--- config.mk ---
export PLATFORM = asap7
export DESIGN_NAME = servo_lock_supervisor
export DESIGN_NICKNAME = d
export VERILOG_FILES = /design/src/rtl/servo_lock_supervisor.sv
export SDC_FILE = /design/constraint.sdc
export NUM_CORES = 1
export LEC_CHECK = 0
export ABC_AREA = 1
export BUFFER_PORTS_ARGS = -buffer_cell BUFx4_ASAP7_75t_R
export CORE_ASPECT_RATIO = 0.9
export CORE_MARGIN = 1
export CORE_UTILIZATION = 40
export CORNER = BC
export CTS_BUF_LIST = BUFx4_ASAP7_75t_R
export DETAILED_ROUTE_END_ITERATION = 7
export HOLD_SLACK_MARGIN = 2.0
export SLEW_MARGIN = 25
export SYNTH_ARGS = -nofsm -noshare
export SYNTH_HDL_FRONTEND = slang
export SYNTH_SLANG_ARGS = --single-unit
--- constraint.sdc ---
# times in ps, capacitances in fF
create_clock -name clk_in -period 540 [get_ports clk_in]
set_input_delay 108 -clock clk_in [delete_from_list [all_inputs] [get_ports clk_in]]
set_output_delay 108 -clock clk_in [all_outputs]
set_load 0.5 [all_outputs]
--- src/rtl/servo_lock_supervisor.sv ---
// Lock-acquisition and rail-recovery supervisor for the PI/PD servo chain.
// Define LOCK_SWEEP_EN to build the SWEEP state and triangular sweep generator.
module servo_lock_supervisor #(
    parameter logic signed [15:0] RAIL_HI     = 16'sd32000,
    parameter logic signed [15:0] RAIL_LO     = -16'sd32000,
    parameter int                 RAIL_CYCLES = 1000,
    parameter logic        [15:0] LOCK_THRESH = 16'd256,
    parameter int                 LOCK_CYCLES = 10000,
    parameter int                 HOLD_CYCLES = 100,
    parameter logic signed [15:0] SWEEP_MIN   = -16'sd16384,
    parameter logic signed [15:0] SWEEP_MAX   = 16'sd16384,
    parameter logic        [15:0] SWEEP_STEP  = 16'd4
) (
    input  logic               clk_in,
    input  logic               rstn_in,
    input  logic               enable_in,
    input  logic signed [15:0] e_in,
    input  logic signed [15:0] servo_in,
    output logic               on_out,
    output logic               hold_out,
    output logic [1:0]         railed_out,
    output logic signed [15:0] sweep_out,
    output logic               locked_out,
    output logic [2:0]         state_out
);

    typedef enum logic [2:0] {
        S_IDLE    = 3'd0,
        S_SWEEP   = 3'd1,
        S_ACQUIRE = 3'd2,
        S_LOCKED  = 3'd3,
        S_RAILED  = 3'd4
    } state_t;

    localparam int RAIL_W = $clog2(RAIL_CYCLES + 1);
    localparam int LOCK_W = $clog2(LOCK_CYCLES + 1);
    localparam int HOLD_W = $clog2(HOLD_CYCLES + 1);
    localparam logic [RAIL_W-1:0] RAIL_MAX  = RAIL_W'(RAIL_CYCLES);
    localparam logic [LOCK_W-1:0] LOCK_LAST = LOCK_W'(LOCK_CYCLES - 1);
    localparam logic [HOLD_W-1:0] HOLD_LAST = HOLD_W'(HOLD_CYCLES - 1);

    localparam bit CFG_OK = (RAIL_LO < RAIL_HI) && (SWEEP_MIN < SWEEP_MAX) &&
                            (SWEEP_STEP != 16'd0);
    if (!CFG_OK) begin : g_bad_cfg
        $error("servo_lock_supervisor: inconsistent rail or sweep parameters");
    end

`ifdef LOCK_SWEEP_EN
    localparam state_t S_RESUME = S_SWEEP;
    localparam logic signed [16:0] STEP17 = {1'b0, SWEEP_STEP};
    localparam logic signed [16:0] MAX17  = {SWEEP_MAX[15], SWEEP_MAX};
    localparam logic signed [16:0] MIN17  = {SWEEP_MIN[15], SWEEP_MIN};
`else
    localparam state_t S_RESUME = S_ACQUIRE;
`endif

    // 17-bit magnitude so that -32768 maps to +32768 instead of wrapping
    function automatic logic [16:0] abs17(input logic signed [15:0] v);
        logic signed [16:0] w;
        w = {v[15], v};
        return w[16] ? 17'(-w) : 17'(w);
    endfunction

    function automatic int sat_inc(input int cnt, input int lim);
        return (cnt >= lim) ? lim : cnt + 1;
    endfunction

    state_t              state, state_nx;
    logic [RAIL_W-1:0]   rail_cnt, rail_cnt_nx;
    logic [LOCK_W-1:0]   lock_cnt, lock_cnt_nx;
    logic [HOLD_W-1:0]   hold_cnt, hold_cnt_nx;
    logic                in_win;
    logic                railed_any;
    logic                rail_evt;

    assign in_win     = abs17(e_in) <= {1'b0, LOCK_THRESH};
    assign railed_any = |railed_out;

`ifdef LOCK_SWEEP_EN
    logic signed [15:0] sweep_r, sweep_nx;
    logic signed [16:0] sweep_try;
    logic               dir_up, dir_up_nx;
`endif

    always_comb begin
        state_nx    = state;
        lock_cnt_nx = '0;
        hold_cnt_nx = '0;
        rail_cnt_nx = railed_any ? RAIL_W'(sat_inc(int'(rail_cnt), RAIL_CYCLES)) : '0;
        rail_evt    = rail_cnt_nx >= RAIL_MAX;
`ifdef LOCK_SWEEP_EN
        sweep_nx    = sweep_r;
        dir_up_nx   = dir_up;
        sweep_try   = '0;
`endif
        if (!enable_in) begin
            state_nx    = S_IDLE;
            rail_cnt_nx = '0;
`ifdef LOCK_SWEEP_EN
            sweep_nx    = '0;
            dir_up_nx   = 1'b1;
`endif
        end else begin
            case (state)
                S_IDLE: begin
                    state_nx = S_RESUME;
`ifdef LOCK_SWEEP_EN
                    dir_up_nx = 1'b1;
`endif
                end
`ifdef LOCK_SWEEP_EN
                S_SWEEP: begin
                    if (in_win) begin
                        state_nx = S_ACQUIRE;
                    end else begin
                        sweep_try = dir_up ? ({sweep_r[15], sweep_r} + STEP17)
                                           : ({sweep_r[15], sweep_r} - STEP17);
                        if (sweep_try >= MAX17) begin
                            sweep_nx  = SWEEP_MAX;
                            dir_up_nx = 1'b0;
                        end else if (sweep_try <= MIN17) begin
                            sweep_nx  = SWEEP_MIN;
                            dir_up_nx = 1'b1;
                        end else begin
                            sweep_nx  = sweep_try[15:0];
                        end
                    end
                end
`endif
                S_ACQUIRE: begin
                    // a rail event wins over a lock completing on the same cycle
                    if (rail_evt) begin
                        state_nx = S_RAILED;
                    end else if (in_win) begin
                        if (lock_cnt >= LOCK_LAST) state_nx = S_LOCKED;
                        else lock_cnt_nx = LOCK_W'(sat_inc(int'(lock_cnt), LOCK_CYCLES));
                    end
                end
                S_LOCKED: begin
                    if (rail_evt) state_nx = S_RAILED;
                end
                S_RAILED: begin
                    if (hold_cnt >= HOLD_LAST) state_nx = S_RESUME;
                    else hold_cnt_nx = HOLD_W'(sat_inc(int'(hold_cnt), HOLD_CYCLES));
                end
                default: state_nx = S_IDLE;
            endcase
        end
    end

    // outputs are decoded from the next state so they change on the same edge as state
    always_ff @(posedge clk_in) begin
        if (!rstn_in) begin
            state      <= S_IDLE;
            rail_cnt   <= '0;
            lock_cnt   <= '0;
            hold_cnt   <= '0;
            railed_out <= 2'b00;
            on_out     <= 1'b0;
            hold_out   <= 1'b0;
            locked_out <= 1'b0;
        end else begin
            state      <= state_nx;
            rail_cnt   <= rail_cnt_nx;
            lock_cnt   <= lock_cnt_nx;
            hold_cnt   <= hold_cnt_nx;
            railed_out <= {servo_in >= RAIL_HI, servo_in <= RAIL_LO};
            on_out     <= (state_nx == S_ACQUIRE) || (state_nx == S_LOCKED);
            hold_out   <= (state_nx == S_RAILED);
            locked_out <= (state_nx == S_LOCKED);
        end
    end

`ifdef LOCK_SWEEP_EN
    always_ff @(posedge clk_in) begin
        if (!rstn_in) begin
            sweep_r <= '0;
            dir_up  <= 1'b1;
        end else begin
            sweep_r <= sweep_nx;
            dir_up  <= dir_up_nx;
        end
    end

    assign sweep_out = sweep_r;
`else
    assign sweep_out = '0;
`endif

    assign state_out = state;

endmodule

--- asap7_excerpts/config.mk ---
# Some lines of asap7/config.mk
# A value set with ?= is a default, which the design's own settings replace.
export DONT_USE_CELLS          = *x1p*_ASAP7* *xp*_ASAP7*
export DONT_USE_CELLS          += SDF* ICG*
export IO_PLACER_H             ?= M4
export IO_PLACER_V             ?= M5
export PLACE_DENSITY ?= 0.60
export MIN_ROUTING_LAYER       ?= M2
export MIN_CLK_ROUTING_LAYER   ?= M4
export MAX_ROUTING_LAYER       ?= M7
--- asap7_excerpts/tech.lef ---
# Some lines of asap7/lef/asap7_tech_1x_201209.lef
LAYER M2
  TYPE ROUTING ;
  DIRECTION HORIZONTAL ;
  WIDTH 0.018 ;
  PITCH 0.045 0.036 ;
END M2
LAYER M3
  TYPE ROUTING ;
  DIRECTION VERTICAL ;
  PITCH 0.036 ;
  WIDTH 0.018 ;
END M3
LAYER M4
  TYPE ROUTING ;
  DIRECTION HORIZONTAL ;
  PITCH 0.048 ;
  WIDTH 0.024 ;
END M4
LAYER M5
  TYPE ROUTING ;
  DIRECTION VERTICAL ;
  PITCH 0.048 ;
  WIDTH 0.024 ;
END M5
LAYER M6
  TYPE ROUTING ;
  DIRECTION HORIZONTAL ;
  PITCH 0.064 ;
  WIDTH 0.032 ;
END M6
LAYER M7
  TYPE ROUTING ;
  DIRECTION VERTICAL ;
  PITCH 0.064 ;
  WIDTH 0.032 ;
  TYPE ROUTING ;
  DIRECTION VERTICAL ;
END M7
# Some lines of asap7/lef/asap7sc7p5t_28_R_1x_220121a.lef
SITE asap7sc7p5t
  CLASS CORE ;
  SIZE 0.054 BY 0.270 ;
END asap7sc7p5t
--- asap7_excerpts/setRC.tcl ---
# Some lines of asap7/setRC.tcl
# Resistance in kohm and capacitance in fF, per um of wire. Final timing uses extracted values instead.
set_layer_rc -layer M2 -resistance 4.62311E-02 -capacitance 1.84542E-01
set_layer_rc -layer M3 -resistance 3.63251E-02 -capacitance 1.53955E-01
set_layer_rc -layer M4 -resistance 2.03083E-02 -capacitance 1.89434E-01
set_layer_rc -layer M5 -resistance 1.93005E-02 -capacitance 1.71593E-01
set_layer_rc -layer M6 -resistance 1.18619E-02 -capacitance 1.76146E-01
set_layer_rc -layer M7 -resistance 1.25311E-02 -capacitance 1.47030E-01
set_wire_rc -signal -resistance 3.23151E-02 -capacitance 1.73323E-01
set_wire_rc -clock -resistance 5.13971E-02 -capacitance 1.44549E-01
--- asap7_excerpts/cells.lib ---
/* Parts of the Liberty data used for synthesis and timing (excerpt, values as in the source).
   Cells: for some kinds of gate, the type with the most total area after synthesis of the first
   run. It also covers part of the worst setup path after synthesis of the first run. Some of that
   path's arcs have their delay table, in full. The other tables are samples, cut to their first
   index points. Units and nominal conditions, the same in each file, are given once. Everything
   else is left out. */
/* asap7/lib/NLDM/asap7sc7p5t_AO_RVT_FF_nldm_211120.lib.gz */
library (asap7sc7p5t_AO_RVT_FF_nldm_211120) {
  delay_model : table_lookup;
  capacitive_load_unit (1,ff);
  leakage_power_unit : "1pW";
  time_unit : "1ps";
  voltage_unit : "1V";
  nom_temperature : 0;
  nom_voltage : 0.77;
  operating_conditions (PVT_0P77V_0C) {
    process : 1;
    temperature : 0;
    voltage : 0.77;
  }
  lu_table_template (delay_template_7x7_x1) {
    variable_1 : input_net_transition;
    variable_2 : total_output_net_capacitance;
  }
  cell (AOI21x1_ASAP7_75t_R) {
    area : 0.11664;
    leakage_power () {
      value : 80.7926;
    }
    pin (Y) {
      direction : output;
      function : "(!A1 * !B) + (!A2 * !B)";
      timing () {
        related_pin : "A1";
        timing_sense : negative_unate;
        timing_type : combinational;
        cell_fall (delay_template_7x7_x1) {
          index_1 ("5, 10, 20, 40, 80, 160, 320");
          index_2 ("0.36, 0.72, 1.44, 2.88, 5.76, 11.52, 23.04");
          values ( \
            "5.51302, 6.27538, 7.81533, 10.717, 16.4825, 28.006, 50.8797", \
            "6.77372, 7.69023, 9.24866, 12.1756, 17.986, 29.4438, 52.3248", \
            "8.44254, 9.59539, 11.6772, 15.1407, 21.0177, 32.4802, 55.4342", \
            "10.4824, 11.9973, 14.7353, 19.315, 26.7816, 38.7361, 61.7303", \
            "13.1093, 15.0136, 18.5546, 24.4104, 34.1951, 49.7309, 74.2689", \
            "16.2209, 18.8144, 23.2146, 30.9291, 43.7946, 63.9627, 95.6894", \
            "19.7663, 23.1971, 29.0165, 39.1292, 55.4806, 82.2676, 123.431" \
          );
        }
      }
    }
    pin (A1) {
      direction : input;
      capacitance : 1.23979;
    }
    pin (A2) {
      direction : input;
      capacitance : 1.08977;
    }
    pin (B) {
      direction : input;
      capacitance : 1.24162;
    }
  }
}
/* asap7/lib/NLDM/asap7sc7p5t_SIMPLE_RVT_FF_nldm_211120.lib.gz */
library (asap7sc7p5t_SIMPLE_RVT_FF_nldm_250407) {
  lu_table_template (delay_template_7x7) {
    variable_1 : input_net_transition;
    variable_2 : total_output_net_capacitance;
  }
  power_lut_template (power_template_7x7) {
    variable_1 : input_transition_time;
    variable_2 : total_output_net_capacitance;
  }
  cell (AND3x1_ASAP7_75t_R) {
    area : 0.08748;
    pin (Y) {
      direction : output;
      function : "(A * B * C)";
      timing () {
        related_pin : "A";
        timing_sense : positive_unate;
        timing_type : combinational;
        cell_rise (delay_template_7x7) {
          index_1 ("5, 10, 20, 40, 80, 160, 320");
          index_2 ("0.72, 1.44, 2.88, 5.76, 11.52, 23.04, 46.08");
          values ( \
            "16.0344, 18.6404, 23.0903, 31.0843, 46.3355, 76.5464, 136.823", \
            "17.3127, 19.9042, 24.3472, 32.3537, 47.6155, 77.8285, 138.107", \
            "19.8466, 22.4517, 26.9087, 34.9106, 50.1874, 80.3965, 140.697", \
            "23.2598, 25.891, 30.4629, 38.6268, 53.9673, 84.1819, 144.492", \
            "28.0943, 30.7526, 35.2763, 43.4149, 58.9087, 89.3045, 149.595", \
            "34.8629, 37.6854, 42.2992, 50.426, 65.7889, 96.2693, 156.899", \
            "44.3464, 47.5245, 52.4611, 60.7998, 76.2058, 106.644, 167.15" \
          );
        }
      }
    }
    pin (A) {
      direction : input;
      capacitance : 0.653322;
    }
    pin (B) {
      direction : input;
      capacitance : 0.612447;
    }
    pin (C) {
      direction : input;
      capacitance : 0.645417;
    }
  }
  cell (NAND2x1_ASAP7_75t_R) {
    area : 0.08748;
    cell_leakage_power : 73.0228;
    leakage_power () {
      value : 73.0228;
    }
    pin (Y) {
      direction : output;
      function : "(!A) + (!B)";
    }
    pin (A) {
      direction : input;
      capacitance : 1.07898;
    }
    pin (B) {
      direction : input;
      capacitance : 1.08055;
    }
  }
  cell (NOR2x1_ASAP7_75t_R) {
    area : 0.08748;
    cell_leakage_power : 45.8729;
    leakage_power () {
      value : 45.8729;
    }
    pin (Y) {
      direction : output;
      function : "(!A * !B)";
      internal_power () {
        related_pin : "B";
        rise_power (power_template_7x7) {
          index_1 ("5, 10");
          index_2 ("0.72, 1.44");
          values ( \
            "0.582777, 0.596245", \
            "0.567803, 0.578972" \
          );
        }
      }
    }
    pin (A) {
      direction : input;
      capacitance : 1.08944;
    }
    pin (B) {
      direction : input;
      capacitance : 1.10419;
    }
  }
  cell (NOR2x2_ASAP7_75t_R) {
    area : 0.1458;
    pin (Y) {
      direction : output;
      function : "(!A * !B)";
      timing () {
        related_pin : "B";
        timing_sense : negative_unate;
        timing_type : combinational;
        cell_fall (delay_template_7x7) {
          index_1 ("5, 10, 20, 40, 80, 160, 320");
          index_2 ("1.44, 2.88, 5.76, 11.52, 23.04, 46.08, 92.16");
          values ( \
            "5.86813, 7.70801, 11.1926, 17.9782, 31.4243, 58.2218, 111.784", \
            "7.20706, 9.18673, 12.7118, 19.545, 33.0224, 59.8424, 113.377", \
            "8.93499, 11.553, 15.7468, 22.679, 36.2024, 63.0602, 116.682", \
            "11.2469, 14.6501, 20.1329, 28.7236, 42.6161, 69.531, 123.135", \
            "14.3224, 18.793, 26.023, 37.358, 54.6758, 82.4575, 136.105", \
            "18.4472, 24.3319, 33.7411, 48.7668, 71.5415, 106.529, 162.142", \
            "23.7494, 31.6237, 44.0818, 63.6772, 93.9787, 140.067, 210.148" \
          );
        }
      }
    }
    pin (A) {
      direction : input;
      capacitance : 2.10831;
    }
    pin (B) {
      direction : input;
      capacitance : 2.22658;
    }
  }
}
/* asap7/lib/NLDM/asap7sc7p5t_SEQ_RVT_FF_nldm_220123.lib */
library (asap7sc7p5t_SEQ_RVT_FF_nldm_220123) {
  power_lut_template (passive_power_template_7x1) {
    variable_1 : input_transition_time;
  }
  cell (DFFHQNx1_ASAP7_75t_R) {
    area : 0.2916;
    leakage_power () {
      value : 150.698;
    }
    pin (QN) {
      direction : output;
      function : "IQN";
    }
    pin (CLK) {
      direction : input;
      capacitance : 0.52201;
      internal_power () {
        when : "(!D * !QN)";
        fall_power (passive_power_template_7x1) {
          index_1 ("5, 10, 20");
          values ( \
            "0.729938, 0.724046, 0.718802" \
          );
        }
      }
    }
    pin (D) {
      direction : input;
      capacitance : 0.62135;
    }
    ff (IQN,IQNN) {
      clocked_on : "CLK";
      next_state : "!D";
    }
  }
}
Use of the excerpt's cells after synthesis of the first run.
Instances and area: DFFHQNx1 (number 36, area 10.498 µm²); NOR2x1 (number 35, area 3.062 µm²); AOI21x1 (number 21, area 2.449 µm²); NAND2x1 (number 27, area 2.362 µm²); NOR2x2 (number 14, area 2.041 µm²); AND3x1 (number 11, area 0.962 µm²); types not in the excerpt (22) (number 145, area 13.924 µm²); total (number 289, area 35.298 µm²).

Worst setup path after synthesis of the first run, arc by arc. OpenSTA, ideal clock, no wires.

Kind: input port to flip-flop. Arrival at the input port: 108.0 ps.

Arcs: INVx1 (timing arc A->Y, edge in and out fall->rise, input transition 0.0 ps, fanout 3, load 3.27 fF, arc delay 10.3 ps, arrival at the output 118.3 ps); AND3x1 (timing arc A->Y, edge in and out rise->rise, input transition 20.5 ps, fanout 1, load 1.09 fF, arc delay 21.3 ps, arrival at the output 139.6 ps); AOI21x1 (timing arc A2->Y, edge in and out rise->fall, input transition 11.5 ps, fanout 2, load 2.04 fF, arc delay 10.0 ps, arrival at the output 149.6 ps); INVx1 (timing arc A->Y, edge in and out fall->rise, input transition 15.2 ps, fanout 1, load 1.22 fF, arc delay 9.5 ps, arrival at the output 159.0 ps); AOI21x1 (timing arc A1->Y, edge in and out rise->fall, input transition 11.5 ps, fanout 1, load 1.22 fF, arc delay 9.1 ps, arrival at the output 168.2 ps); OAI21x1 (timing arc A1->Y, edge in and out fall->rise, input transition 11.3 ps, fanout 2, load 2.21 fF, arc delay 13.4 ps, arrival at the output 181.6 ps); NOR2x1 (timing arc B->Y, edge in and out rise->fall, input transition 19.7 ps, fanout 1, load 2.04 fF, arc delay 13.1 ps, arrival at the output 194.6 ps); NAND2x2 (timing arc A->Y, edge in and out fall->rise, input transition 15.4 ps, fanout 5, load 7.02 fF, arc delay 18.9 ps, arrival at the output 213.5 ps); BUFx12f (timing arc A->Y, edge in and out rise->rise, input transition 27.1 ps, fanout 10, load 22.27 fF, arc delay 21.9 ps, arrival at the output 235.4 ps); NOR2x2 (timing arc B->Y, edge in and out rise->fall, input transition 17.1 ps, fanout 1, load 0.62 fF, arc delay 7.0 ps, arrival at the output 242.5 ps).

Arrival: 242.5 ps. Required time: 529.1 ps. Path slack: 286.6 ps.

==> results.cfg, run 1 <==
[floorplan]
rows = 32
core_region_area_sq_um = 84.9
die_w_um = 11.9
dieArea_sq_um = 130
die_y_um = 10.9
io_pins = 59
start_util_pct = 41.6

[synth]
synthTopCellsByArea = DFFHQNx1 30%, NOR2x1 8.7%, AOI21x1 6.9%
synth_comb_area_leader = simple AND/OR/NAND/NOR gates
synth_compound_area_share_pct = 12.4
synth_cells = 289
syn_area_sq_um = 35.3
synth.avg_cell_area_sq_um = 0.122
synth_cell_types = 28
synthSimpleGateAreaFrac_pct = 40.5
ys_warn_count = 1
synth_seq_area_share_pct = 29.7
synthAdderAreaFrac_pct = 0
ys_seq_elements = 36
yosysTopAreaCell = DFFHQNx1
netlist.area_leader.share_pct = 29.7
synthXorXnorAreaFrac_pct = 6.36

[sta]
rsz0062_at_grt = no
slew_viol_final = 0
setup-tns-final_ps = 0
fin_skew_ps = 2.31
fin_crit_sh_pct = 45.9
setup_viol = 0
worst_slew_pin_slew_ps = 98.8
fin_crit_ps = 248
clock.fmax_mhz = 4030
hold_viol = 0
slew_headroom_pct = 69.1

[routing]
drc = 0
dr.pass1.iters = 2
drt-initial-drc-count = 29
routed_wirelength_um = 513
wire_per_inst_um = 1.30
ant_nets = 0
dr_total_vias = 2134
viasPerCell = 5.39

[final_layout]
n_fill_cell = 464
antenna_cells = 0
layout_common_cells = 48 x BUFx4, 47 x INVx1, 36 x DFFHQNx1
drive_gt1_share_pct = 28.9
area_delta_synth_final_pct = 16.3
nets = 367
finalInstanceArea_sq_um = 41.1
final_common_cell = BUFx4

[run]
cap_violations = 0

[clocking]
cts-buffers-inserted = 5
postCtsSetupRepairBufs = 0
clk-insertion-delay-late_ps = 41
cts.path.max_buffers = 2
clock-sinks = 36
ctsHoldBuffers = 0
clkTransAtPathRegs_ps = 16
clock-root-buffer = BUFx4
cts_tree = done
postCtsResizedCells = 0
htreeDepth = 2

[critical_path]
cp_max_fo = 14
critPathArrivalTime_ps = 286
path_class = in -> reg
r2r_cells = 8
worstPathRequired_ps = 578
cp-start-kind = primary input
end_kind = flip-flop

[global_routing]
grt_remaining_overflow = 0
grt_pass1_wl_um = 896
gr-usage-m4_pct = 1.68
gr-max-usage-layer = M2
m2_usage_pct = 11.1
m3_usage_pct = 8.99
grt_pass1_vias = 2228
grt_usage_pct = 5.20
grt_max_degree = 15

[hold_path]
min_path_cells = 1
holdCritPathClass = reg -> reg

[pwr]
peakVddDrop_mv = 1.25
p_leak_uw = 0.0231
p_per_area_nw_per_um2 = 4430

[placement]
io_buffers = 42
dp_hpwl_um = 443
gp_congestion = 0.510
dpl_cell_area_sq_um = 40.4

[outcome]
status = completed
[kinds of logic (layout without fill, tap and decap cells)]
logic type                count (synthesis)  count (layout)
AOI/OAI and AO/OA                        37              37
xor gates and xnor gates                 14              14
and+or+nand+nor                         132             132
DFF                                      36              36
buffers and inverters                    69              97
other                                     1              16
[critical path: stages]
cell	delay [ps]
BUFx4	16
INVx1	14
AND3x1	22
AOI21x1	10
INVx1	10
AOI21x1	10
OAI21x1	14
NOR2x1	14
NAND2x2	45
NOR2x1	15
[cell usage after synthesis]
cell,count
OR5x1,1
XOR2x2,11
NOR2x1,35
OAI21x1,13
XNOR2x2,3
NOR3x1,9
INVx2,1
TIELOx1,1
AND4x1,2
NAND2x1,27
DFFHQNx1,36
OAI22x1,1
BUFx12f,1
NAND3x2,2
AOI21x1,21
OR4x1,5
AND3x1,11
AND2x2,13
OR3x1,1
NOR2x2,14
INVx1,47
OR2x2,1
OA211x2,1
AOI22x1,1
BUFx2,20
NAND2x2,1
AND5x1,1
NAND3x1,9
[path summary, 6_finish.rpt]
| kind | startpoint | to | slack (ps) |
|---|---|---|---|
| worst max-delay path | e_in[12] | lock_cnt[11]$_SDFF_PP0_ | 292 |
| worst min-delay path | hold_cnt[6]$_SDFF_PP0_ | hold_cnt[6]$_SDFF_PP0_ | 37 |
| worst max register to register | rail_cnt[6]$_SDFF_PN0_ | lock_cnt[11]$_SDFF_PP0_ | 305 |
| worst min register to register | hold_cnt[6]$_SDFF_PP0_ | hold_cnt[6]$_SDFF_PP0_ | 37 |
[flip-flops by register name, summed over array words and instances (netlist names)]
register    cells
hold_cnt        7
hold_out        1
lock_cnt       14
locked_out      1
on_out          1
rail_cnt       10
railed_out      2
[cell type report]
class / instances / area [sq um] / share of cell area (%)
Clock inverter: 1 / 0.0583 / 0.142
Tap cell: 64 / 1.87 / 4.55
Clock buffer: 6 / 0.612 / 1.49
Multi-Input combinational cell: 183 / 20.9 / 51.0
Tie cell: 16 / 0.700 / 1.70
Timing Repair Buffer: 42 / 4.29 / 10.4
Inverter: 48 / 2.11 / 5.15
Sequential cell: 36 / 10.5 / 25.6
[report_power, final]
part	switching, uW	internal [uW]
combinational	9.45	11.9
clock	32.5	27.2
sequential	0.162	101
total	42.1	140
[stage by stage]
step           hold WS, ps  setup WS, ps  std cells  util, %  total power, uW
6_report              37.4           292        396     48.4              182
5_1_grt               38.1           287        396     48.4              188
4_1_cts               37.3           294        396     48.4              184
3_5_place_dp          37.1           243        389     47.6              126
3_3_place_gp          37.0           245        389     47.6              126
2_1_floorplan         35.7           287        304        -              116
[metal layers]
layer / share of wire [%] / wire length (um)
M2: 41 / 209
M3: 43 / 221
M4: 3.7 / 19
M5: 12 / 63
M6: 0 / 0
M7: 0 / 0
Power figures use the tool's default switching activity.
==> inputs of run 2 (changes only) <==
clock period = 230 ps   (was 540 ps; I/O delays follow)
==> run 2 against run 1 <==
Compared with the run above:
- hold slack got worse by 9.6 ps
- non-clock buffer count rose by 5
- critical path depth fell by 1
- register-to-register slack got worse by 290 ps
==> results.cfg, run 2 (synthesized netlist as in run 1, its figures left out) <==
[outcome]
status = completed

[clocking]
clock-root-buffer = BUFx4
postCtsSetupRepairBufs = 0
htreeDepth = 2
cts-buffers-inserted = 5
cts_tree = done
cts.path.max_buffers = 2
postCtsResizedCells = 0
clkTransAtPathRegs_ps = 17
clk-insertion-delay-late_ps = 41
clock-sinks = 36
ctsHoldBuffers = 0

[critical_path]
r2r_start = rail_cnt[0]$_SDFF_PN0_
r2r_end = lock_cnt[7]$_SDFF_PP0_
cp-start-kind = flip-flop
cp_max_fo = 7
critPathArrivalTime_ps = 248
worstPathRequired_ps = 263
end_kind = flip-flop
r2r_slack_ps = 15
r2r_cells = 9
path_class = reg -> reg

[floorplan]
die_w_um = 11.9
dieArea_sq_um = 130
rows = 32
die_y_um = 10.9
start_util_pct = 41.6
core_region_area_sq_um = 84.9
io_pins = 59

[pwr]
intPower_uw = 328
p_sw_share_pct = 23.2
p_clk_share_pct = 32.8
pwr-share-seq_pct = 55.3
p_per_area_nw_per_um2 = 10300
peakVddDrop_mv = 3.49
p_leak_uw = 0.0240
p_switching_uw = 99.2
combPwrFrac_pct = 11.9

[routing]
top_layer_used = M5
routed_wirelength_um = 528
drt-m2-wl_um = 216
ant_nets = 0
wire_per_inst_um = 1.32
viasPerCell = 5.63
wl_m3_um = 234
drt-initial-drc-count = 25
dr_total_vias = 2259
dr.pass1.iters = 2
wl_m4_um = 24
drc = 0

[sta]
hold_viol = 0
slew_viol_final = 0
worst_slew_pin_slew_ps = 66.0
fin_skew_ps = 2.49
slew_headroom_pct = 79.4
fin_crit_ps = 215
setup_viol = 0
fin_crit_sh_pct = 93.5
setup-tns-final_ps = 0
rsz0062_at_grt = no
clock.fmax_mhz = 4650

[global_routing]
grt_pass1_vias = 2205
grt_usage_pct = 5.20
grt_max_degree = 11
grt_remaining_overflow = 0
grt_pass1_wl_um = 897

[final_layout]
antenna_cells = 0
layout_common_cells = 48 x BUFx4, 47 x INVx1, 36 x DFFHQNx1
fin_cells = 401
regMostFlops = lock_cnt
top_regs = lock_cnt: 14 flops, rail_cnt: 10 flops, hold_cnt: 7 flops
n_fill_cell = 454
final_common_cell = BUFx4
drive_gt1_share_pct = 30.0
finalInstanceArea_sq_um = 41.6
area_delta_synth_final_pct = 17.9
nets = 372
largest_reg_flops = 14

[placement]
gp_congestion = 0.515
placed_cells = 394
dpl_cell_area_sq_um = 40.9
io_buffers = 42
dp_hpwl_um = 453

[hold_path]
hold_path_end = railed_out[0]$_SDFF_PN0_
hp-start = servo_in[14]
holdCritPathClass = in -> reg
min_path_cells = 3

[run]
cap_violations = 0
==> run 2: routing by layer <==
metal	GRT usage (%)	vias up
M2	12.0	1155
M7	0	-
M6	0	0
M4	1.80	57
M3	8.73	82
M5	3.31	0
M1	-	965
==> run 2: power groups by stage <==
stage               clock network (uW)  logic [uW]  registers (uW)
finish                             140        50.9             236
global route                       150        53.5             236
CTS                                143        50.9             236
detailed placement                   0        50.9             245
global placement                     0        50.7             245
floorplan                            0        27.5             245
==> run 2: worst max path at each step <==
stage | startpoint | to | slack (ps)
floorplan | rail_cnt[6]$_SDFF_PN0_ | lock_cnt[0]$_SDFF_PP0_ | 16
global placement | rail_cnt[3]$_SDFF_PN0_ | lock_cnt[7]$_SDFF_PP0_ | 16
detailed placement | rail_cnt[0]$_SDFF_PN0_ | lock_cnt[7]$_SDFF_PP0_ | 13
CTS | rail_cnt[0]$_SDFF_PN0_ | lock_cnt[7]$_SDFF_PP0_ | 16
global route | rail_cnt[0]$_SDFF_PN0_ | lock_cnt[5]$_SDFF_PP0_ | 8
finish | rail_cnt[0]$_SDFF_PN0_ | lock_cnt[7]$_SDFF_PP0_ | 15
==> run 2: critical path, stage by stage (launching register included) <==
cell and delay (ps):
DFFHQNx1 49, NOR2x2 21, NAND3x1 19, XOR2x2 25, OAI21x1 16, NOR2x2 13
NAND3x2 15, NAND2x2 15, BUFx6f 21, NOR2x1 9
==> run 2: layout make-up <==
cell class | count | area (sq um) | share of cell area (%)
Multi-Input combinational cell | 183 | 20.9 | 50.3
Sequential cell | 36 | 10.5 | 25.2
Timing Repair Buffer | 47 | 4.84 | 11.6
Inverter | 48 | 2.11 | 5.08
Tap cell | 64 | 1.87 | 4.48
Tie cell | 16 | 0.700 | 1.68
Clock buffer | 6 | 0.612 | 1.47
Clock inverter | 1 | 0.0583 | 0.140
==> run 2: metrics by stage <==
stage / total power, uW / utilization, % / hold WS [ps] / worst slack (ps)
6_report: 428 / 49.0 / 27.7 / 15.1
5_1_grt: 440 / 49.0 / 26.8 / 8.27
4_1_cts: 431 / 49.0 / 27.0 / 16.0
3_5_place_dp: 296 / 48.2 / 36.8 / 13.0
3_3_place_gp: 296 / 48.2 / 36.8 / 16.1
2_1_floorplan: 272 / - / 35.7 / 16.2
==> inputs of run 3 (changes only) <==
BUFFER_PORTS_ARGS = -buffer_cell BUFx3_ASAP7_75t_R   (was -buffer_cell BUFx4_ASAP7_75t_R)
==> run 3 against run 2 <==
Compared with the run above:
- die area did not move
- global-route usage rose by 0.061 points
- sequential cell count did not move
- final cell count did not move
- non-clock buffer count fell by 1
- critical path type unchanged
- highest routed layer unchanged
==> results.cfg, run 3 (synthesized netlist as in run 1, its figures left out) <==
[global_routing]
grt_usage_pct = 5.26
grt_remaining_overflow = 0
grt_pass1_vias = 2209
grt_pass1_wl_um = 897
grt_max_degree = 12

[placement]
preCtsSetupSlack_ps = 16.8
gp_congestion = 0.519
io_buffers = 42
dp_hpwl_um = 449

[sta]
fin_crit_ps = 213
worst_slew_pin_slew_ps = 67.7
layout_setup_ws_ps = 17.4
slew_viol_final = 0
holdWs_ps = 21.3
fin_skew_ps = 2.91
fin_crit_sh_pct = 92.4
setup-tns-final_ps = 0
slew_headroom_pct = 78.8
clock.fmax_mhz = 4700
setup_viol = 0
rsz0062_at_grt = no
hold_viol = 0

[clocking]
postCtsResizedCells = 0
cts_tree = done
clock-root-buffer = BUFx4
htreeDepth = 2
clk-insertion-delay-late_ps = 41
postCtsSetupRepairBufs = 0
cts-buffers-inserted = 5
cts.path.max_buffers = 2
clkTransAtPathRegs_ps = 17
ctsHoldBuffers = 0
clock-sinks = 36

[pwr]
p_leak_uw = 0.0235
p_per_area_nw_per_um2 = 10500
peakVddDrop_mv = 3.45

[hold_path]
holdCritPathClass = in -> reg
hp-start = servo_in[14]
min_path_cells = 3
hold_path_end = railed_out[0]$_SDFF_PN0_

[routing]
dr_total_vias = 2208
wl_m4_um = 21
drt-m2-wl_um = 203
dr.pass1.iters = 2
viasPerCell = 5.51
routed_wirelength_um = 518
top_layer_used = M5
drc = 0
ant_nets = 0
wire_per_inst_um = 1.29
wl_m3_um = 238
drt-initial-drc-count = 23

[critical_path]
critPathMaxStageDelay_ps = 47
cpMaxStageDelayCell = DFFHQNx1
end_kind = flip-flop
r2r_cells = 9
critPathArrivalTime_ps = 244
cp_max_fo = 11
cp_top_family = simple AND/OR/NAND/NOR gates
path_common_cell = NOR2x1
path_cells = NOR2x1, NAND3x1, XOR2x2, OAI21x1, NOR2x2, NAND3x2, NAND2x2, BUFx6f, NOR2x1
path_buf_inv = 1
path_class = reg -> reg
worstPathRequired_ps = 262
cp-start-kind = flip-flop
r2r_slack_ps = 17
r2r_end = lock_cnt[6]$_SDFF_PP0_
r2r_start = rail_cnt[3]$_SDFF_PN0_

[final_layout]
drive_gt1_share_pct = 30.0
nets = 371
antenna_cells = 0
top_regs = lock_cnt: 14 flops, rail_cnt: 10 flops, hold_cnt: 7 flops
largest_reg_flops = 14
layout_common_cells = 47 x INVx1, 45 x BUFx3, 36 x DFFHQNx1
regMostFlops = lock_cnt
final_common_cell = INVx1
area_delta_synth_final_pct = 15.9

[floorplan]
core_region_area_sq_um = 84.9
die_y_um = 10.9
rows = 32
io_pins = 59
die_w_um = 11.9
start_util_pct = 41.6
dieArea_sq_um = 130

[outcome]
status = completed

[run]
cap_violations = 0
-- run 3: cell count changes in the layout (fill, tap and decap cells not counted), sizes merged --
cell,delta
BUF,-1
INV,+1
-- run 3: cell type report --
type / instances / area, sq um
Fill cell: 475 / 44.0
Multi-Input combinational cell: 183 / 20.9
Sequential cell: 36 / 10.5
Timing Repair Buffer: 46 / 4.08
Inverter: 48 / 2.11
Tap cell: 64 / 1.87
Tie cell: 16 / 0.700
Clock buffer: 6 / 0.612
Clock inverter: 2 / 0.131
-- run 3: worst reg2reg max path: stages (launching register included) --
cell and delay (ps):
DFFHQNx1 47, NOR2x1 21, NAND3x1 21, XOR2x2 24, OAI21x1 16, NOR2x2 13
NAND3x2 15, NAND2x2 10, BUFx6f 20, NOR2x1 17
-- run 3: worst max path at each step --
stage                                       from                       to  slack [ps]  depth (start not counted)
after floorplan           rail_cnt[6]$_SDFF_PN0_   lock_cnt[0]$_SDFF_PP0_          16                          9
after global placement    rail_cnt[3]$_SDFF_PN0_  lock_cnt[11]$_SDFF_PP0_          19                          9
after detailed placement  rail_cnt[6]$_SDFF_PN0_  lock_cnt[11]$_SDFF_PP0_          17                         10
after CTS                 rail_cnt[3]$_SDFF_PN0_  lock_cnt[11]$_SDFF_PP0_          17                          9
after global routing      rail_cnt[3]$_SDFF_PN0_  lock_cnt[11]$_SDFF_PP0_           9                          9
final                     rail_cnt[3]$_SDFF_PN0_   lock_cnt[6]$_SDFF_PP0_          17                          9
-- run 3: where the power goes --
part	switching (uW)	leakage (uW)	total, uW	internal [uW]
clock network	79.7	0.000538	146	66.0
logic	22.4	0.0170	47.1	24.6
registers	0.380	0.00594	236	236
total	103	0.0235	429	326
-- run 3: routing by layer --
metal	global-route usage, %	vias to the layer above
M7	0	-
M6	0	0
M5	3.54	0
M4	1.65	63
M3	9.29	78
M2	11.6	1103
M1	-	964
-- run 3: metrics by stage --
stage,total power [uW],area [sq um],instances,util [%]
floorplan,272,36.0,304,-
global placement,292,40.2,393,47.3
detailed placement,292,40.2,393,47.3
CTS,433,40.9,401,48.2
global route,443,40.9,401,48.2
finish,429,40.9,401,48.2
